[config.mk]
export PLATFORM = asap7
export DESIGN_NAME = minv_host_ctrl_flat
export DESIGN_NICKNAME = d
export VERILOG_FILES = /design/src/rtl/minv_pkg.sv /design/src/rtl/minv_if.sv /design/src/rtl/minv_word_shifter.sv /design/src/rtl/minv_host_ctrl.sv /design/src/flat_wrapper.sv
export SDC_FILE = /design/constraint.sdc
export NUM_CORES = 2
export LEC_CHECK = 0
export BUFFER_PORTS_ARGS = -buffer_cell BUFx2_ASAP7_75t_R
export CAP_MARGIN = 20
export CORE_ASPECT_RATIO = 0.75
export CORE_MARGIN = 1.5
export CORE_UTILIZATION = 45
export CORNER = TC
export CTS_CLUSTER_SIZE = 16
export DETAILED_ROUTE_END_ITERATION = 6
export GPL_TIMING_DRIVEN = 1
export PLACE_DENSITY = 0.73
export SLEW_MARGIN = 10
export SYNTH_ARGS = -nofsm -noshare
export SYNTH_HDL_FRONTEND = slang
export SYNTH_SLANG_ARGS = --single-unit
[constraint.sdc]
# times in ps, capacitances in fF
create_clock -name clk -period 720 [get_ports clk]
set_input_delay 72 -clock clk [delete_from_list [all_inputs] [get_ports clk]]
set_output_delay 72 -clock clk [all_outputs]
set_load 5 [all_outputs]
[src/rtl/minv_pkg.sv]
// Shared definitions for the MINV core, its host-side controller and the bus wrapper.
package minv_pkg;

  localparam int unsigned WORD_W  = 16;
  localparam int unsigned N_WORDS = 16;
  localparam int unsigned OP_W    = WORD_W * N_WORDS;
  localparam int unsigned CNT_W   = $clog2(N_WORDS);

  localparam logic [1:0] FLAG_TMO = 2'b11;

  typedef enum logic [2:0] {
    StIdle,
    StLoadA,
    StLoadP,
    StKick,
    StWait,
    StRead,
    StDone
  } minv_state_e;

endpackage

[src/rtl/minv_if.sv]
// Word-serial link between the host controller (master) and the MINV core (slave).
interface minv_if;
  import minv_pkg::*;

  logic [WORD_W-1:0] datain;
  logic              loada;
  logic              loadp;
  logic              minv_en;
  logic              outx1;
  logic              minv_rdy;
  logic [1:0]        minv_flag;
  logic [WORD_W-1:0] regx1out;

  modport master (
    output datain, loada, loadp, minv_en, outx1,
    input  minv_rdy, minv_flag, regx1out
  );

  modport slave (
    input  datain, loada, loadp, minv_en, outx1,
    output minv_rdy, minv_flag, regx1out
  );

endinterface

[src/rtl/minv_word_shifter.sv]
// Operand-wide shift register: parallel load, shifts right one word per cycle,
// low word is the serial output and sin enters at the MSB side.
module minv_word_shifter
  import minv_pkg::*;
(
  input  logic              clk,
  input  logic              rst_n,
  input  logic              load,
  input  logic [OP_W-1:0]   load_data,
  input  logic              shift,
  input  logic [WORD_W-1:0] sin,
  output logic [OP_W-1:0]   q
);

  logic [OP_W-1:0] q_q;

  always_ff @(posedge clk or negedge rst_n) begin
    if (!rst_n) begin
      q_q <= '0;
    end else if (load) begin
      q_q <= load_data;
    end else if (shift) begin
      q_q <= {sin, q_q[OP_W-1:WORD_W]};
    end
  end

  assign q = q_q;

endmodule

[src/rtl/minv_host_ctrl.sv]
// Host-side initiator for the MINV core: streams a and p word-serially, kicks the core,
// waits for ready under a watchdog and drains x1 back into a 256-bit result.
module minv_host_ctrl
  import minv_pkg::*;
#(
  parameter int unsigned RD_LAT = 1,
  parameter int unsigned TMO_W  = 16
) (
  input  logic            clk,
  input  logic            rst_n,
  input  logic            start,
  input  logic [OP_W-1:0] a_in,
  input  logic [OP_W-1:0] p_in,
  output logic            busy,
  output logic            done,
  output logic [OP_W-1:0] result,
  output logic [1:0]      flag,
  minv_if.master          core
);

  minv_state_e       state_q;
  logic [CNT_W-1:0]  word_cnt_q;
  logic [CNT_W-1:0]  rx_cnt_q;
  logic [TMO_W-1:0]  tmo_cnt_q;
  logic [RD_LAT-1:0] vld_pipe_q;
  logic [OP_W-1:0]   p_q;
  logic              busy_q, done_q, loada_q, loadp_q, minv_en_q, outx1_q;
  logic [1:0]        flag_q;

  logic            accept, last_word, rx_vld, rdy_take, tmo_hit;
  logic            tx_load, tx_shift, rx_load, rx_shift;
  logic [OP_W-1:0] tx_q;

  assign accept    = (state_q == StIdle) && start;
  assign last_word = (word_cnt_q == CNT_W'(N_WORDS - 1));
  assign rx_vld    = vld_pipe_q[RD_LAT-1];
  // A ready still high from the previous operation must not be taken in the first WAIT cycle.
  assign rdy_take  = core.minv_rdy && (tmo_cnt_q != '0);
  assign tmo_hit   = (tmo_cnt_q == {{(TMO_W-1){1'b1}}, 1'b0});

  // The tx register holds a, then is reloaded with p on the last LOAD_A cycle so that
  // the P words follow with no gap; zeros shift in, leaving datain at 0 afterwards.
  assign tx_load  = accept || ((state_q == StLoadA) && last_word);
  assign tx_shift = (state_q == StLoadA) || (state_q == StLoadP);
  assign rx_load  = (state_q == StWait) && !rdy_take && tmo_hit;
  assign rx_shift = (state_q == StRead) && rx_vld;

  minv_word_shifter u_tx (
    .clk       (clk),
    .rst_n     (rst_n),
    .load      (tx_load),
    .load_data (accept ? a_in : p_q),
    .shift     (tx_shift),
    .sin       ('0),
    .q         (tx_q)
  );

  minv_word_shifter u_rx (
    .clk       (clk),
    .rst_n     (rst_n),
    .load      (rx_load),
    .load_data ('0),
    .shift     (rx_shift),
    .sin       (core.regx1out),
    .q         (result)
  );

  always_ff @(posedge clk or negedge rst_n) begin
    if (!rst_n) begin
      state_q    <= StIdle;
      word_cnt_q <= '0;
      rx_cnt_q   <= '0;
      tmo_cnt_q  <= '0;
      vld_pipe_q <= '0;
      p_q        <= '0;
      busy_q     <= 1'b0;
      done_q     <= 1'b0;
      loada_q    <= 1'b0;
      loadp_q    <= 1'b0;
      minv_en_q  <= 1'b0;
      outx1_q    <= 1'b0;
      flag_q     <= 2'b00;
    end else begin
      done_q     <= 1'b0;
      minv_en_q  <= 1'b0;
      // Delay line marking the cycles on which a requested x1 word is on regx1out.
      vld_pipe_q <= RD_LAT'({vld_pipe_q, outx1_q});
      unique case (state_q)
        StIdle: begin
          if (start) begin
            p_q        <= p_in;
            busy_q     <= 1'b1;
            loada_q    <= 1'b1;
            word_cnt_q <= '0;
            state_q    <= StLoadA;
          end
        end
        StLoadA: begin
          word_cnt_q <= word_cnt_q + CNT_W'(1);
          if (last_word) begin
            loada_q <= 1'b0;
            loadp_q <= 1'b1;
            state_q <= StLoadP;
          end
        end
        StLoadP: begin
          word_cnt_q <= word_cnt_q + CNT_W'(1);
          if (last_word) begin
            loadp_q   <= 1'b0;
            minv_en_q <= 1'b1;
            state_q   <= StKick;
          end
        end
        StKick: begin
          tmo_cnt_q <= '0;
          state_q   <= StWait;
        end
        StWait: begin
          if (rdy_take) begin
            flag_q     <= core.minv_flag;
            outx1_q    <= 1'b1;
            word_cnt_q <= '0;
            rx_cnt_q   <= '0;
            state_q    <= StRead;
          end else if (tmo_hit) begin
            flag_q  <= FLAG_TMO;
            busy_q  <= 1'b0;
            done_q  <= 1'b1;
            state_q <= StDone;
          end else begin
            tmo_cnt_q <= tmo_cnt_q + TMO_W'(1);
          end
        end
        StRead: begin
          if (outx1_q) begin
            word_cnt_q <= word_cnt_q + CNT_W'(1);
            if (last_word) begin
              outx1_q <= 1'b0;
            end
          end
          if (rx_vld) begin
            rx_cnt_q <= rx_cnt_q + CNT_W'(1);
            if (rx_cnt_q == CNT_W'(N_WORDS - 1)) begin
              busy_q  <= 1'b0;
              done_q  <= 1'b1;
              state_q <= StDone;
            end
          end
        end
        StDone: begin
          state_q <= StIdle;
        end
        default: begin
          state_q <= StIdle;
        end
      endcase
    end
  end

  assign busy         = busy_q;
  assign done         = done_q;
  assign flag         = flag_q;
  assign core.datain  = tx_q[WORD_W-1:0];
  assign core.loada   = loada_q;
  assign core.loadp   = loadp_q;
  assign core.minv_en = minv_en_q;
  assign core.outx1   = outx1_q;

  a_strobe_excl: assert property (@(posedge clk) disable iff (!rst_n)
    $onehot0({loada_q, loadp_q, minv_en_q, outx1_q}));

  a_tx_drained: assert property (@(posedge clk) disable iff (!rst_n)
    (state_q == StKick) |-> (tx_q == '0));

endmodule
[src/flat_wrapper.sv]
// flat-port wrapper written by rule: the top's interface ports become plain ports
module minv_host_ctrl_flat import minv_pkg::*;
#(
  parameter int unsigned RD_LAT = 1,
  parameter int unsigned TMO_W  = 16
)
  (clk, rst_n, start, a_in, p_in, busy, done, result, flag, core_datain, core_loada, core_loadp, core_minv_en, core_outx1, core_minv_rdy, core_minv_flag, core_regx1out);
  minv_if core_i ();
  input  logic clk;
  input  logic rst_n;
  input  logic start;
  input  logic [OP_W-1:0] a_in;
  input  logic [OP_W-1:0] p_in;
  output logic busy;
  output logic done;
  output logic [OP_W-1:0] result;
  output logic [1:0] flag;
  output wire logic [$bits(core_i.datain)-1:0] core_datain;
  output wire logic [$bits(core_i.loada)-1:0] core_loada;
  output wire logic [$bits(core_i.loadp)-1:0] core_loadp;
  output wire logic [$bits(core_i.minv_en)-1:0] core_minv_en;
  output wire logic [$bits(core_i.outx1)-1:0] core_outx1;
  input wire logic [$bits(core_i.minv_rdy)-1:0] core_minv_rdy;
  input wire logic [$bits(core_i.minv_flag)-1:0] core_minv_flag;
  input wire logic [$bits(core_i.regx1out)-1:0] core_regx1out;
  assign core_datain = core_i.datain;
  assign core_loada = core_i.loada;
  assign core_loadp = core_i.loadp;
  assign core_minv_en = core_i.minv_en;
  assign core_outx1 = core_i.outx1;
  assign core_i.minv_rdy = core_minv_rdy;
  assign core_i.minv_flag = core_minv_flag;
  assign core_i.regx1out = core_regx1out;
  minv_host_ctrl #(.RD_LAT(RD_LAT), .TMO_W(TMO_W)) u_core (.clk(clk), .rst_n(rst_n), .start(start), .a_in(a_in), .p_in(p_in), .busy(busy), .done(done), .result(result), .flag(flag), .core(core_i));
endmodule
[asap7_excerpts/config.mk]
# Excerpt of asap7/config.mk
# The design's config.mk overrides what is set with ?=.
export DONT_USE_CELLS          = *x1p*_ASAP7* *xp*_ASAP7*
export DONT_USE_CELLS          += SDF* ICG*
export MIN_ROUTING_LAYER       ?= M2
export MIN_CLK_ROUTING_LAYER   ?= M4
export MAX_ROUTING_LAYER       ?= M7
[asap7_excerpts/tech.lef]
# Excerpt of asap7/lef/asap7_tech_1x_201209.lef
LAYER M1
  TYPE ROUTING ;
  DIRECTION VERTICAL ;
  PITCH 0.036 ;
  WIDTH 0.018 ;
END M1
LAYER M2
  TYPE ROUTING ;
  DIRECTION HORIZONTAL ;
  WIDTH 0.018 ;
  PITCH 0.045 0.036 ;
END M2
LAYER M3
  TYPE ROUTING ;
  DIRECTION VERTICAL ;
  PITCH 0.036 ;
  WIDTH 0.018 ;
END M3
LAYER M4
  TYPE ROUTING ;
  DIRECTION HORIZONTAL ;
  PITCH 0.048 ;
  WIDTH 0.024 ;
END M4
LAYER M5
  TYPE ROUTING ;
  DIRECTION VERTICAL ;
  PITCH 0.048 ;
  WIDTH 0.024 ;
END M5
LAYER M6
  TYPE ROUTING ;
  DIRECTION HORIZONTAL ;
  PITCH 0.064 ;
  WIDTH 0.032 ;
END M6
LAYER M7
  TYPE ROUTING ;
  DIRECTION VERTICAL ;
  PITCH 0.064 ;
  WIDTH 0.032 ;
  TYPE ROUTING ;
  DIRECTION VERTICAL ;
END M7
# Excerpt of asap7/lef/asap7sc7p5t_28_R_1x_220121a.lef
SITE asap7sc7p5t
  CLASS CORE ;
  SIZE 0.054 BY 0.270 ;
END asap7sc7p5t
[asap7_excerpts/setRC.tcl]
# Excerpt of asap7/setRC.tcl
# kohm/um and fF/um, for estimates until the routed wires are extracted.
set_layer_rc -layer M2 -resistance 4.62311E-02 -capacitance 1.84542E-01
set_layer_rc -layer M3 -resistance 3.63251E-02 -capacitance 1.53955E-01
set_layer_rc -layer M4 -resistance 2.03083E-02 -capacitance 1.89434E-01
set_layer_rc -layer M5 -resistance 1.93005E-02 -capacitance 1.71593E-01
set_layer_rc -layer M6 -resistance 1.18619E-02 -capacitance 1.76146E-01
set_layer_rc -layer M7 -resistance 1.25311E-02 -capacitance 1.47030E-01
set_wire_rc -signal -resistance 3.23151E-02 -capacitance 1.73323E-01
set_wire_rc -clock -resistance 5.13971E-02 -capacitance 1.44549E-01
[asap7_excerpts/cells.lib]
/* Parts of the Liberty data used for synthesis and timing (excerpt, values as in the source).
   Cells: for some kinds of gate, the type with the most instances after synthesis. It also covers
   part of the worst setup path after synthesis. Some of that path's arcs have their delay table,
   with only the index points near the path's slews and loads. Of an arc's conditions, only those
   that set its delay on the path are kept. Units and nominal conditions, the same in each file, are
   given once. Other cells, attributes and tables are omitted. */
/* asap7/lib/NLDM/asap7sc7p5t_AO_RVT_TT_nldm_211120.lib.gz */
library (asap7sc7p5t_AO_RVT_TT_nldm_211120) {
  delay_model : table_lookup;
  capacitive_load_unit (1,ff);
  leakage_power_unit : "1pW";
  time_unit : "1ps";
  voltage_unit : "1V";
  nom_temperature : 25;
  nom_voltage : 0.7;
  operating_conditions (PVT_0P7V_25C) {
    process : 1;
    temperature : 25;
    voltage : 0.7;
  }
  cell (AO21x1_ASAP7_75t_R) {
    area : 0.08748;
    leakage_power () {
      value : 121.333;
    }
    pin (Y) {
      direction : output;
      function : "(A1 * A2) + (B)";
      max_capacitance : 46.08;
    }
    pin (A1) {
      direction : input;
      capacitance : 0.556025;
      rise_capacitance : 0.556025;
      fall_capacitance : 0.547479;
    }
    pin (A2) {
      direction : input;
      capacitance : 0.57002;
      rise_capacitance : 0.57002;
      fall_capacitance : 0.56961;
    }
    pin (B) {
      direction : input;
      capacitance : 0.570737;
      rise_capacitance : 0.56451;
      fall_capacitance : 0.570737;
    }
  }
}
/* asap7/lib/NLDM/asap7sc7p5t_INVBUF_RVT_TT_nldm_220122.lib.gz */
library (asap7sc7p5t_INVBUF_RVT_TT_nldm_211120) {
  lu_table_template (delay_template_7x7_x1) {
    variable_1 : input_net_transition;
    variable_2 : total_output_net_capacitance;
  }
  cell (BUFx6f_ASAP7_75t_R) {
    area : 0.1458;
    pin (Y) {
      direction : output;
      function : "A";
      max_capacitance : 184.32;
      timing () {
        related_pin : "A";
        timing_sense : positive_unate;
        timing_type : combinational;
        cell_fall (delay_template_7x7_x1) {
          index_1 ("10, 20, 40");
          index_2 ("2.88, 5.76, 11.52, 23.04, 46.08");
          values ( \
            "17.6858, 19.9362, 23.7036, 30.4251, 43.2495", \
            "21.2604, 23.4789, 27.2467, 33.9522, 46.7578", \
            "27.2737, 29.6023, 33.501, 40.2615, 53.0502" \
          );
        }
      }
    }
    pin (A) {
      direction : input;
      capacitance : 1.20287;
      rise_capacitance : 1.20169;
      fall_capacitance : 1.20287;
    }
  }
  cell (INVx1_ASAP7_75t_R) {
    area : 0.04374;
    leakage_power () {
      value : 51.1588;
    }
    pin (Y) {
      direction : output;
      function : "!A";
      max_capacitance : 46.08;
    }
    pin (A) {
      direction : input;
      capacitance : 0.619928;
      rise_capacitance : 0.619928;
      fall_capacitance : 0.619647;
    }
  }
}
/* asap7/lib/NLDM/asap7sc7p5t_OA_RVT_TT_nldm_211120.lib.gz */
library (asap7sc7p5t_OA_RVT_TT_nldm_211120) {
  lu_table_template (delay_template_7x7_x1) {
    variable_1 : input_net_transition;
    variable_2 : total_output_net_capacitance;
  }
  cell (OA211x2_ASAP7_75t_R) {
    area : 0.11664;
    pin (Y) {
      direction : output;
      function : "(A1 * B * C) + (A2 * B * C)";
      max_capacitance : 92.16;
      timing () {
        related_pin : "B";
        timing_sense : positive_unate;
        timing_type : combinational;
        when : "(A1 * A2 * C)";
        cell_fall (delay_template_7x7_x1) {
          index_1 ("5, 10, 20");
          index_2 ("1.44, 2.88");
          values ( \
            "35.09, 39.0991", \
            "36.8354, 40.8781", \
            "40.1358, 44.159" \
          );
        }
      }
    }
    pin (A1) {
      direction : input;
      capacitance : 0.488092;
      rise_capacitance : 0.483123;
      fall_capacitance : 0.488092;
    }
    pin (A2) {
      direction : input;
      capacitance : 0.516908;
      rise_capacitance : 0.516651;
      fall_capacitance : 0.516908;
    }
    pin (B) {
      direction : input;
      capacitance : 0.393812;
      rise_capacitance : 0.393812;
      fall_capacitance : 0.387549;
    }
    pin (C) {
      direction : input;
      capacitance : 0.404454;
      rise_capacitance : 0.404454;
      fall_capacitance : 0.395856;
    }
  }
  cell (OAI21x1_ASAP7_75t_R) {
    area : 0.11664;
    leakage_power () {
      value : 140.085;
    }
    pin (Y) {
      direction : output;
      function : "(!A1 * !A2) + (!B)";
      max_capacitance : 46.08;
    }
    pin (A1) {
      direction : input;
      capacitance : 1.1124;
      rise_capacitance : 1.1124;
      fall_capacitance : 1.09705;
    }
    pin (A2) {
      direction : input;
      capacitance : 0.952497;
      rise_capacitance : 0.952497;
      fall_capacitance : 0.952422;
    }
    pin (B) {
      direction : input;
      capacitance : 1.25069;
      rise_capacitance : 1.24855;
      fall_capacitance : 1.25069;
    }
  }
}
/* asap7/lib/NLDM/asap7sc7p5t_SEQ_RVT_TT_nldm_220123.lib */
library (asap7sc7p5t_SEQ_RVT_TT_nldm_220123) {
  lu_table_template (delay_template_7x7) {
    variable_1 : input_net_transition;
    variable_2 : total_output_net_capacitance;
  }
  cell (DFFASRHQNx1_ASAP7_75t_R) {
    area : 0.37908;
    leakage_power () {
      value : 288.555;
    }
    pin (QN) {
      direction : output;
      function : "IQN";
      max_capacitance : 46.08;
      timing () {
        related_pin : "CLK";
        timing_sense : non_unate;
        timing_type : rising_edge;
        cell_fall (delay_template_7x7) {
          index_1 ("5, 10");
          index_2 ("2.88, 5.76, 11.52");
          values ( \
            "67.2161, 80.6453, 102.26", \
            "68.9454, 82.3745, 103.994" \
          );
        }
      }
    }
    pin (CLK) {
      direction : input;
      capacitance : 0.462899;
      rise_capacitance : 0.462899;
      fall_capacitance : 0.461096;
    }
    pin (D) {
      direction : input;
      capacitance : 0.561679;
      rise_capacitance : 0.561679;
      fall_capacitance : 0.558755;
    }
    pin (RESETN) {
      direction : input;
      capacitance : 0.73979;
      rise_capacitance : 0.73979;
      fall_capacitance : 0.737324;
    }
    pin (SETN) {
      direction : input;
      capacitance : 1.07945;
      rise_capacitance : 1.07724;
      fall_capacitance : 1.07945;
    }
    ff (IQN,IQNN) {
      clear : "!SETN";
      clocked_on : "CLK";
      next_state : "!D";
      preset : "!RESETN";
    }
  }
}
/* asap7/lib/NLDM/asap7sc7p5t_SIMPLE_RVT_TT_nldm_211120.lib.gz */
library (asap7sc7p5t_SIMPLE_RVT_TT_nldm_211120) {
  lu_table_template (delay_template_7x7_x1) {
    variable_1 : input_net_transition;
    variable_2 : total_output_net_capacitance;
  }
  cell (OR4x2_ASAP7_75t_R) {
    area : 0.11664;
    pin (Y) {
      direction : output;
      function : "(A) + (B) + (C) + (D)";
      max_capacitance : 92.16;
      timing () {
        related_pin : "D";
        timing_sense : positive_unate;
        timing_type : combinational;
        cell_fall (delay_template_7x7_x1) {
          index_1 ("20, 40");
          index_2 ("2.88, 5.76, 11.52");
          values ( \
            "53.0483, 60.4721, 72.4576", \
            "56.423, 63.8221, 75.8434" \
          );
        }
      }
    }
    pin (A) {
      direction : input;
      capacitance : 0.594252;
      rise_capacitance : 0.594252;
      fall_capacitance : 0.593237;
    }
    pin (B) {
      direction : input;
      capacitance : 0.551577;
      rise_capacitance : 0.539858;
      fall_capacitance : 0.551577;
    }
    pin (C) {
      direction : input;
      capacitance : 0.548324;
      rise_capacitance : 0.536945;
      fall_capacitance : 0.548324;
    }
    pin (D) {
      direction : input;
      capacitance : 0.565738;
      rise_capacitance : 0.553435;
      fall_capacitance : 0.565738;
    }
  }
  cell (OR5x1_ASAP7_75t_R) {
    area : 0.11664;
    pin (Y) {
      direction : output;
      function : "(A) + (B) + (C) + (D) + (E)";
      max_capacitance : 46.08;
      timing () {
        related_pin : "D";
        timing_sense : positive_unate;
        timing_type : combinational;
        cell_fall (delay_template_7x7_x1) {
          index_1 ("20, 40");
          index_2 ("1.44, 2.88");
          values ( \
            "52.3726, 59.6515", \
            "55.9351, 63.1926" \
          );
        }
      }
    }
    pin (A) {
      direction : input;
      capacitance : 0.516661;
      rise_capacitance : 0.516661;
      fall_capacitance : 0.515297;
    }
    pin (B) {
      direction : input;
      capacitance : 0.469667;
      rise_capacitance : 0.458156;
      fall_capacitance : 0.469667;
    }
    pin (C) {
      direction : input;
      capacitance : 0.468006;
      rise_capacitance : 0.456165;
      fall_capacitance : 0.468006;
    }
    pin (D) {
      direction : input;
      capacitance : 0.468636;
      rise_capacitance : 0.457041;
      fall_capacitance : 0.468636;
    }
    pin (E) {
      direction : input;
      capacitance : 0.505944;
      rise_capacitance : 0.493509;
      fall_capacitance : 0.505944;
    }
  }
}
* Cells and area after synthesis, for the excerpt's cell types
** Instances and area
- DFFASRHQNx1 :: count 804, area 304.780 um^2
- AO21x1 :: count 510, area 44.615 um^2
- OAI21x1 :: count 487, area 56.804 um^2
- INVx1 :: count 313, area 13.691 um^2
- OA211x2 :: count 261, area 30.443 um^2
- BUFx6f :: count 23, area 3.353 um^2
- OR5x1 :: count 4, area 0.467 um^2
- OR4x2 :: count 1, area 0.117 um^2
- types not in the excerpt (28) :: count 1004, area 101.958 um^2
- total :: count 3407, area 556.227 um^2

* Cell delays on the worst setup path before layout
Ideal clock, no wire load.
** Start of the path
- Kind :: register to register
- Launch clock arrival :: 0.0 ps
** Arcs
- DFFASRHQNx1 :: arc CLK -> QN, edge in and out rise -> fall, slew at the input 0.0 ps, fanout 6, output load 4.24 fF, arc delay 71.8 ps, arrival at the output 71.8 ps
- OR3x1 :: arc B -> Y, edge in and out fall -> fall, slew at the input 46.8 ps, fanout 5, output load 2.62 fF, arc delay 45.2 ps, arrival at the output 117.0 ps
- OR5x1 :: arc D -> Y, edge in and out fall -> fall, slew at the input 25.0 ps, fanout 3, output load 2.10 fF, arc delay 56.6 ps, arrival at the output 173.6 ps
- OR4x2 :: arc D -> Y, edge in and out fall -> fall, slew at the input 26.2 ps, fanout 4, output load 4.14 fF, arc delay 57.4 ps, arrival at the output 231.0 ps
- BUFx6f :: arc A -> Y, edge in and out fall -> fall, slew at the input 27.0 ps, fanout 10, output load 12.03 fF, arc delay 29.7 ps, arrival at the output 260.7 ps
- BUFx6f :: arc A -> Y, edge in and out fall -> fall, slew at the input 18.6 ps, fanout 10, output load 3.88 fF, arc delay 21.5 ps, arrival at the output 282.3 ps
- OA211x2 :: arc B -> Y, edge in and out fall -> fall, slew at the input 9.2 ps, fanout 1, output load 0.56 fF, arc delay 34.1 ps, arrival at the output 316.3 ps
** At the end point
- Data arrival time :: 316.3 ps
- Data required time :: 711.5 ps
- Slack :: 395.1 ps

==> reports/qor.csv <==
stage;metric;value;unit
synthesis;dominant register cell in the synthesized netlist;DFFASRHQNx1;
grt;global routing usage summed across all routing layers;0.134;
clock_tree;CTS root buf;BUFx8;
route;Detailed Route Iter0 Violations;1895;
synthesis;post-synthesis cell type count;36;
setup_path;kind of critical path;reg -> reg;
timing;minimum clock period after layout;542;ps
grt;remaining global-route overflow;0;
setup_path;arrival time at the worst endpoint;637;ps
clock_tree;quantity of gates resized following cts;0;
floorplanning;die outline width;43.6;um
route;count of TritonRoute iterations in the first routing pass;4;
timing;Slew Viols, Final;0;
pwr;areal power density over the cells;10300;nW/um^2
grt;number of global-route vias before repair;40511;
placed_design;Post-Place Setup Slack;226;ps
synthesis;Post-Synthesis Cells;3407;
route;remaining number of nets flagged by the antenna check after routing;0;
synthesis;Async S/R FF share, synth;1.00;
synthesis;register area share after synthesis;0.548;
synthesis;combined area of all synthesized cells;556;um^2
clock_tree;total setup buffers inserted after CTS;0;
final_layout;nets;6123;
timing;Final setup viols;0;
clock_tree;number of buffers inserted during clock tree synthesis;56;
clock_tree;CTS clock-pin slew for the worst setup and hold paths;16;ps
route;DRC violations left;0;
clock_tree;number of levels the H-tree was split into;2;
min_path;worst hold-check path type;in -> reg;
setup_path;CP peak stage delay;109;ps
synthesis;area fraction in compound gates after synthesis;0.317;
final_layout;Diodes inserted;0;
timing;upper clock frequency limit;1850;MHz
floorplanning;floorplan row count;112;
timing;final hold violation count;0;
final_layout;most frequent cells in the layout;BUFx2, DFFASRHQNx1, TIEHIx1;
floorplanning;area of the placeable core;1230;um^2
synthesis;syn_area_per_cell;0.163;um^2
clock_tree;CTS tree;done;
setup_path;Worst EP required;815;ps
grt;wire length of the first global-routing pass;24600;um
synthesis;Yosys reg bits;804;
placed_design;number of I/O port buffers;813;
timing;slew of the pin with the lowest slew margin;295;ps
final_layout;Area growth, synth to finish;29.5;%
clock_tree;quantity of hold-fixing buffers added after cts;780;
route;Via density;7.86;
final_layout;Final Util;0.588;
timing;Relative slew margins;0.0770;
synthesis;library cell with the largest summed area after synthesis;DFFASRHQNx1;
floorplanning;effective utilization at floorplan;0.454;
timing;RSZ-0062 raised after global routing;false;
synthesis;post-synthesis share of cell area spent on xor and xnor gates;0.00115;
synthesis;largest family of logic cells by synthesized area;compound AO/OA/AOI/OAI gates;
pwr;static leakage power;466;nW
pwr;Total Power;7.44;mW
setup_path;type of element launching the critical path;register;
synthesis;Synth area leaders;DFFASRHQNx1, OAI21x1, AO21x1;
placed_design;post-detailed-placement half-perimeter wirelength;11700;um
route;total routed wirelength;17100;um
setup_path;cell seen most often among critical-path stages;INVx1;
clock_tree;source-to-sink clock delay at the later pin of the worst-skew pair;113;ps
timing;PnR worst setup slack;178;ps
synthesis;area share of the largest cell type after synthesis;0.548;
setup_path;critical path fanouts, max;90;
clock_tree;Longest Clk Path Bufs;3;
floorplanning;die height;33.4;um
route;via count;46183;
placed_design;final estimated routing congestion in global placement;0.603;
pwr;Worst VDD drop;4.46;mV
setup_path;endpoint type of the worst setup path;register;
final_layout;most frequent standard cell in the layout excluding fill and tap cells;BUFx2;
floorplanning;I/O pin count;814;
synthesis;synthesized-area fraction occupied by and/or/nand/nor cells;0.0626;
grt;pin count of the biggest net entering global routing;239;
timing;final worst clock skew;15.4;ps
final_layout;filler instances;5692;
timing;Setup TNS Final;0;ps
run;Max-cap violations;0;
clock_tree;number of sinks handled by clock tree synthesis;804;
synthesis;synthesis warning total;1;
timing;worst slack on hold paths;5.31;ps
floorplanning;die area;1460;um^2
timing;final cycle utilization of the critical path;0.752;
status;run status;finished clean;
setup_path;chain of cells forming the critical path;INVx1 -> AND2x2 -> INVx1 -> OR4x2 -> BUFx6f -> OA211x2;
synthesis;post-synthesis share of cell area spent on full adders, half adders and majority gates;0;
setup_path;crit path max-delay cell type;OR4x2;
final_layout;fraction of final layout cells sized beyond drive strength 1;0.367;
route;final routed wire length divided by cell count;2.90;um
-- state kept, by name, summed over array words and instances, names as in the netlist, 2 cells and up --
name,cells
u_core.flag,2
u_core.p_q,256
u_core.rx_cnt_q,4
u_core.state_q,3
u_core.tmo_cnt_q,16
u_core.u_rx.q,256
u_core.u_tx.q,256
u_core.word_cnt_q,4
-- through the flow --
stage                     instance area, um^2  cells
after floorplan                           591   4210
after global placement                    640   5017
after detailed placement                  640   5017
after CTS                                 715   5860
after global routing                      721   5875
final                                     721   5875
-- routing by layer --
metal,wire length [um],GRT usage
M7,1,0.0000382
M6,2,0.000251
M5,1360,0.0600
M4,2250,0.0407
M3,8240,0.266
M2,5210,0.297
-- where the power goes --
| part | switching [mW] | internal (mW) |
|---|---|---|
| combinational | 2.06 | 1.61 |
| clock | 0.481 | 0.538 |
| sequential | 0.454 | 2.30 |
| total | 2.99 | 4.44 |
-- logic make-up after synthesis --
group / Yosys count
compound gates: 1568
xor+xnor: 4
buf+inv: 644
flops: 804
other cells: 1
simple gates: 386
-- worst paths after layout --
kind                                    startpoint  slack, ps  cells after the start                  to
worst max-delay path             u_core.state_q[2]        178                      6  u_core.u_rx.q[149]
worst min-delay path                     a_in[108]          5                      4  u_core.u_tx.q[108]
worst max register to register   u_core.state_q[2]        178                      6  u_core.u_rx.q[149]
worst min register to register  u_core.u_tx.q[238]         55                      1  u_core.u_tx.q[238]
max in group asynchronous                    rst_n        465                      6     u_core.p_q[171]
min in group asynchronous                    rst_n         20                      4      u_core.p_q[54]
-- layout make-up --
type / instances / area, um^2 / area share
Clock inverter: 3 / 1.02 / 0.00142
Inverter: 313 / 13.7 / 0.0191
Timing Repair Buffer: 1652 / 128 / 0.178
Tie cell: 804 / 35.2 / 0.0488
Sequential cell: 804 / 305 / 0.423
Clock buffer: 60 / 18.0 / 0.0250
Multi-Input combinational cell: 1958 / 212 / 0.294
Tap cell: 281 / 8.19 / 0.0114
-- synthesized netlist by cell type, types with 2 or more instances --
library cell and number:
AND2x2 14, AND3x1 14, AND4x1 7, AND5x1 2
AND5x2 3, AO21x1 510, AO221x1 249, AO22x1 2
AO32x1 5, AOI211x1 6, AOI21x1 3, BUFx2 300
BUFx3 4, BUFx4f 4, BUFx6f 23, DFFASRHQNx1 804
INVx1 313, NAND2x1 26, NOR2x1 267, OA211x2 261
OA21x2 23, OA22x2 2, OAI21x1 487, OAI22x1 17
OR2x2 24, OR3x1 15, OR4x1 8, OR5x1 4
XNOR2x2 2, XOR2x2 2
-- worst max-delay path: cells and delay by family (launching register included) --
family | cells | cell delay, ps
compound gates | 1 | 74
simple gates | 2 | 161
buf+inv | 3 | 135
flops | 1 | 104
Note: power is estimated with default switching activity, not from simulation.
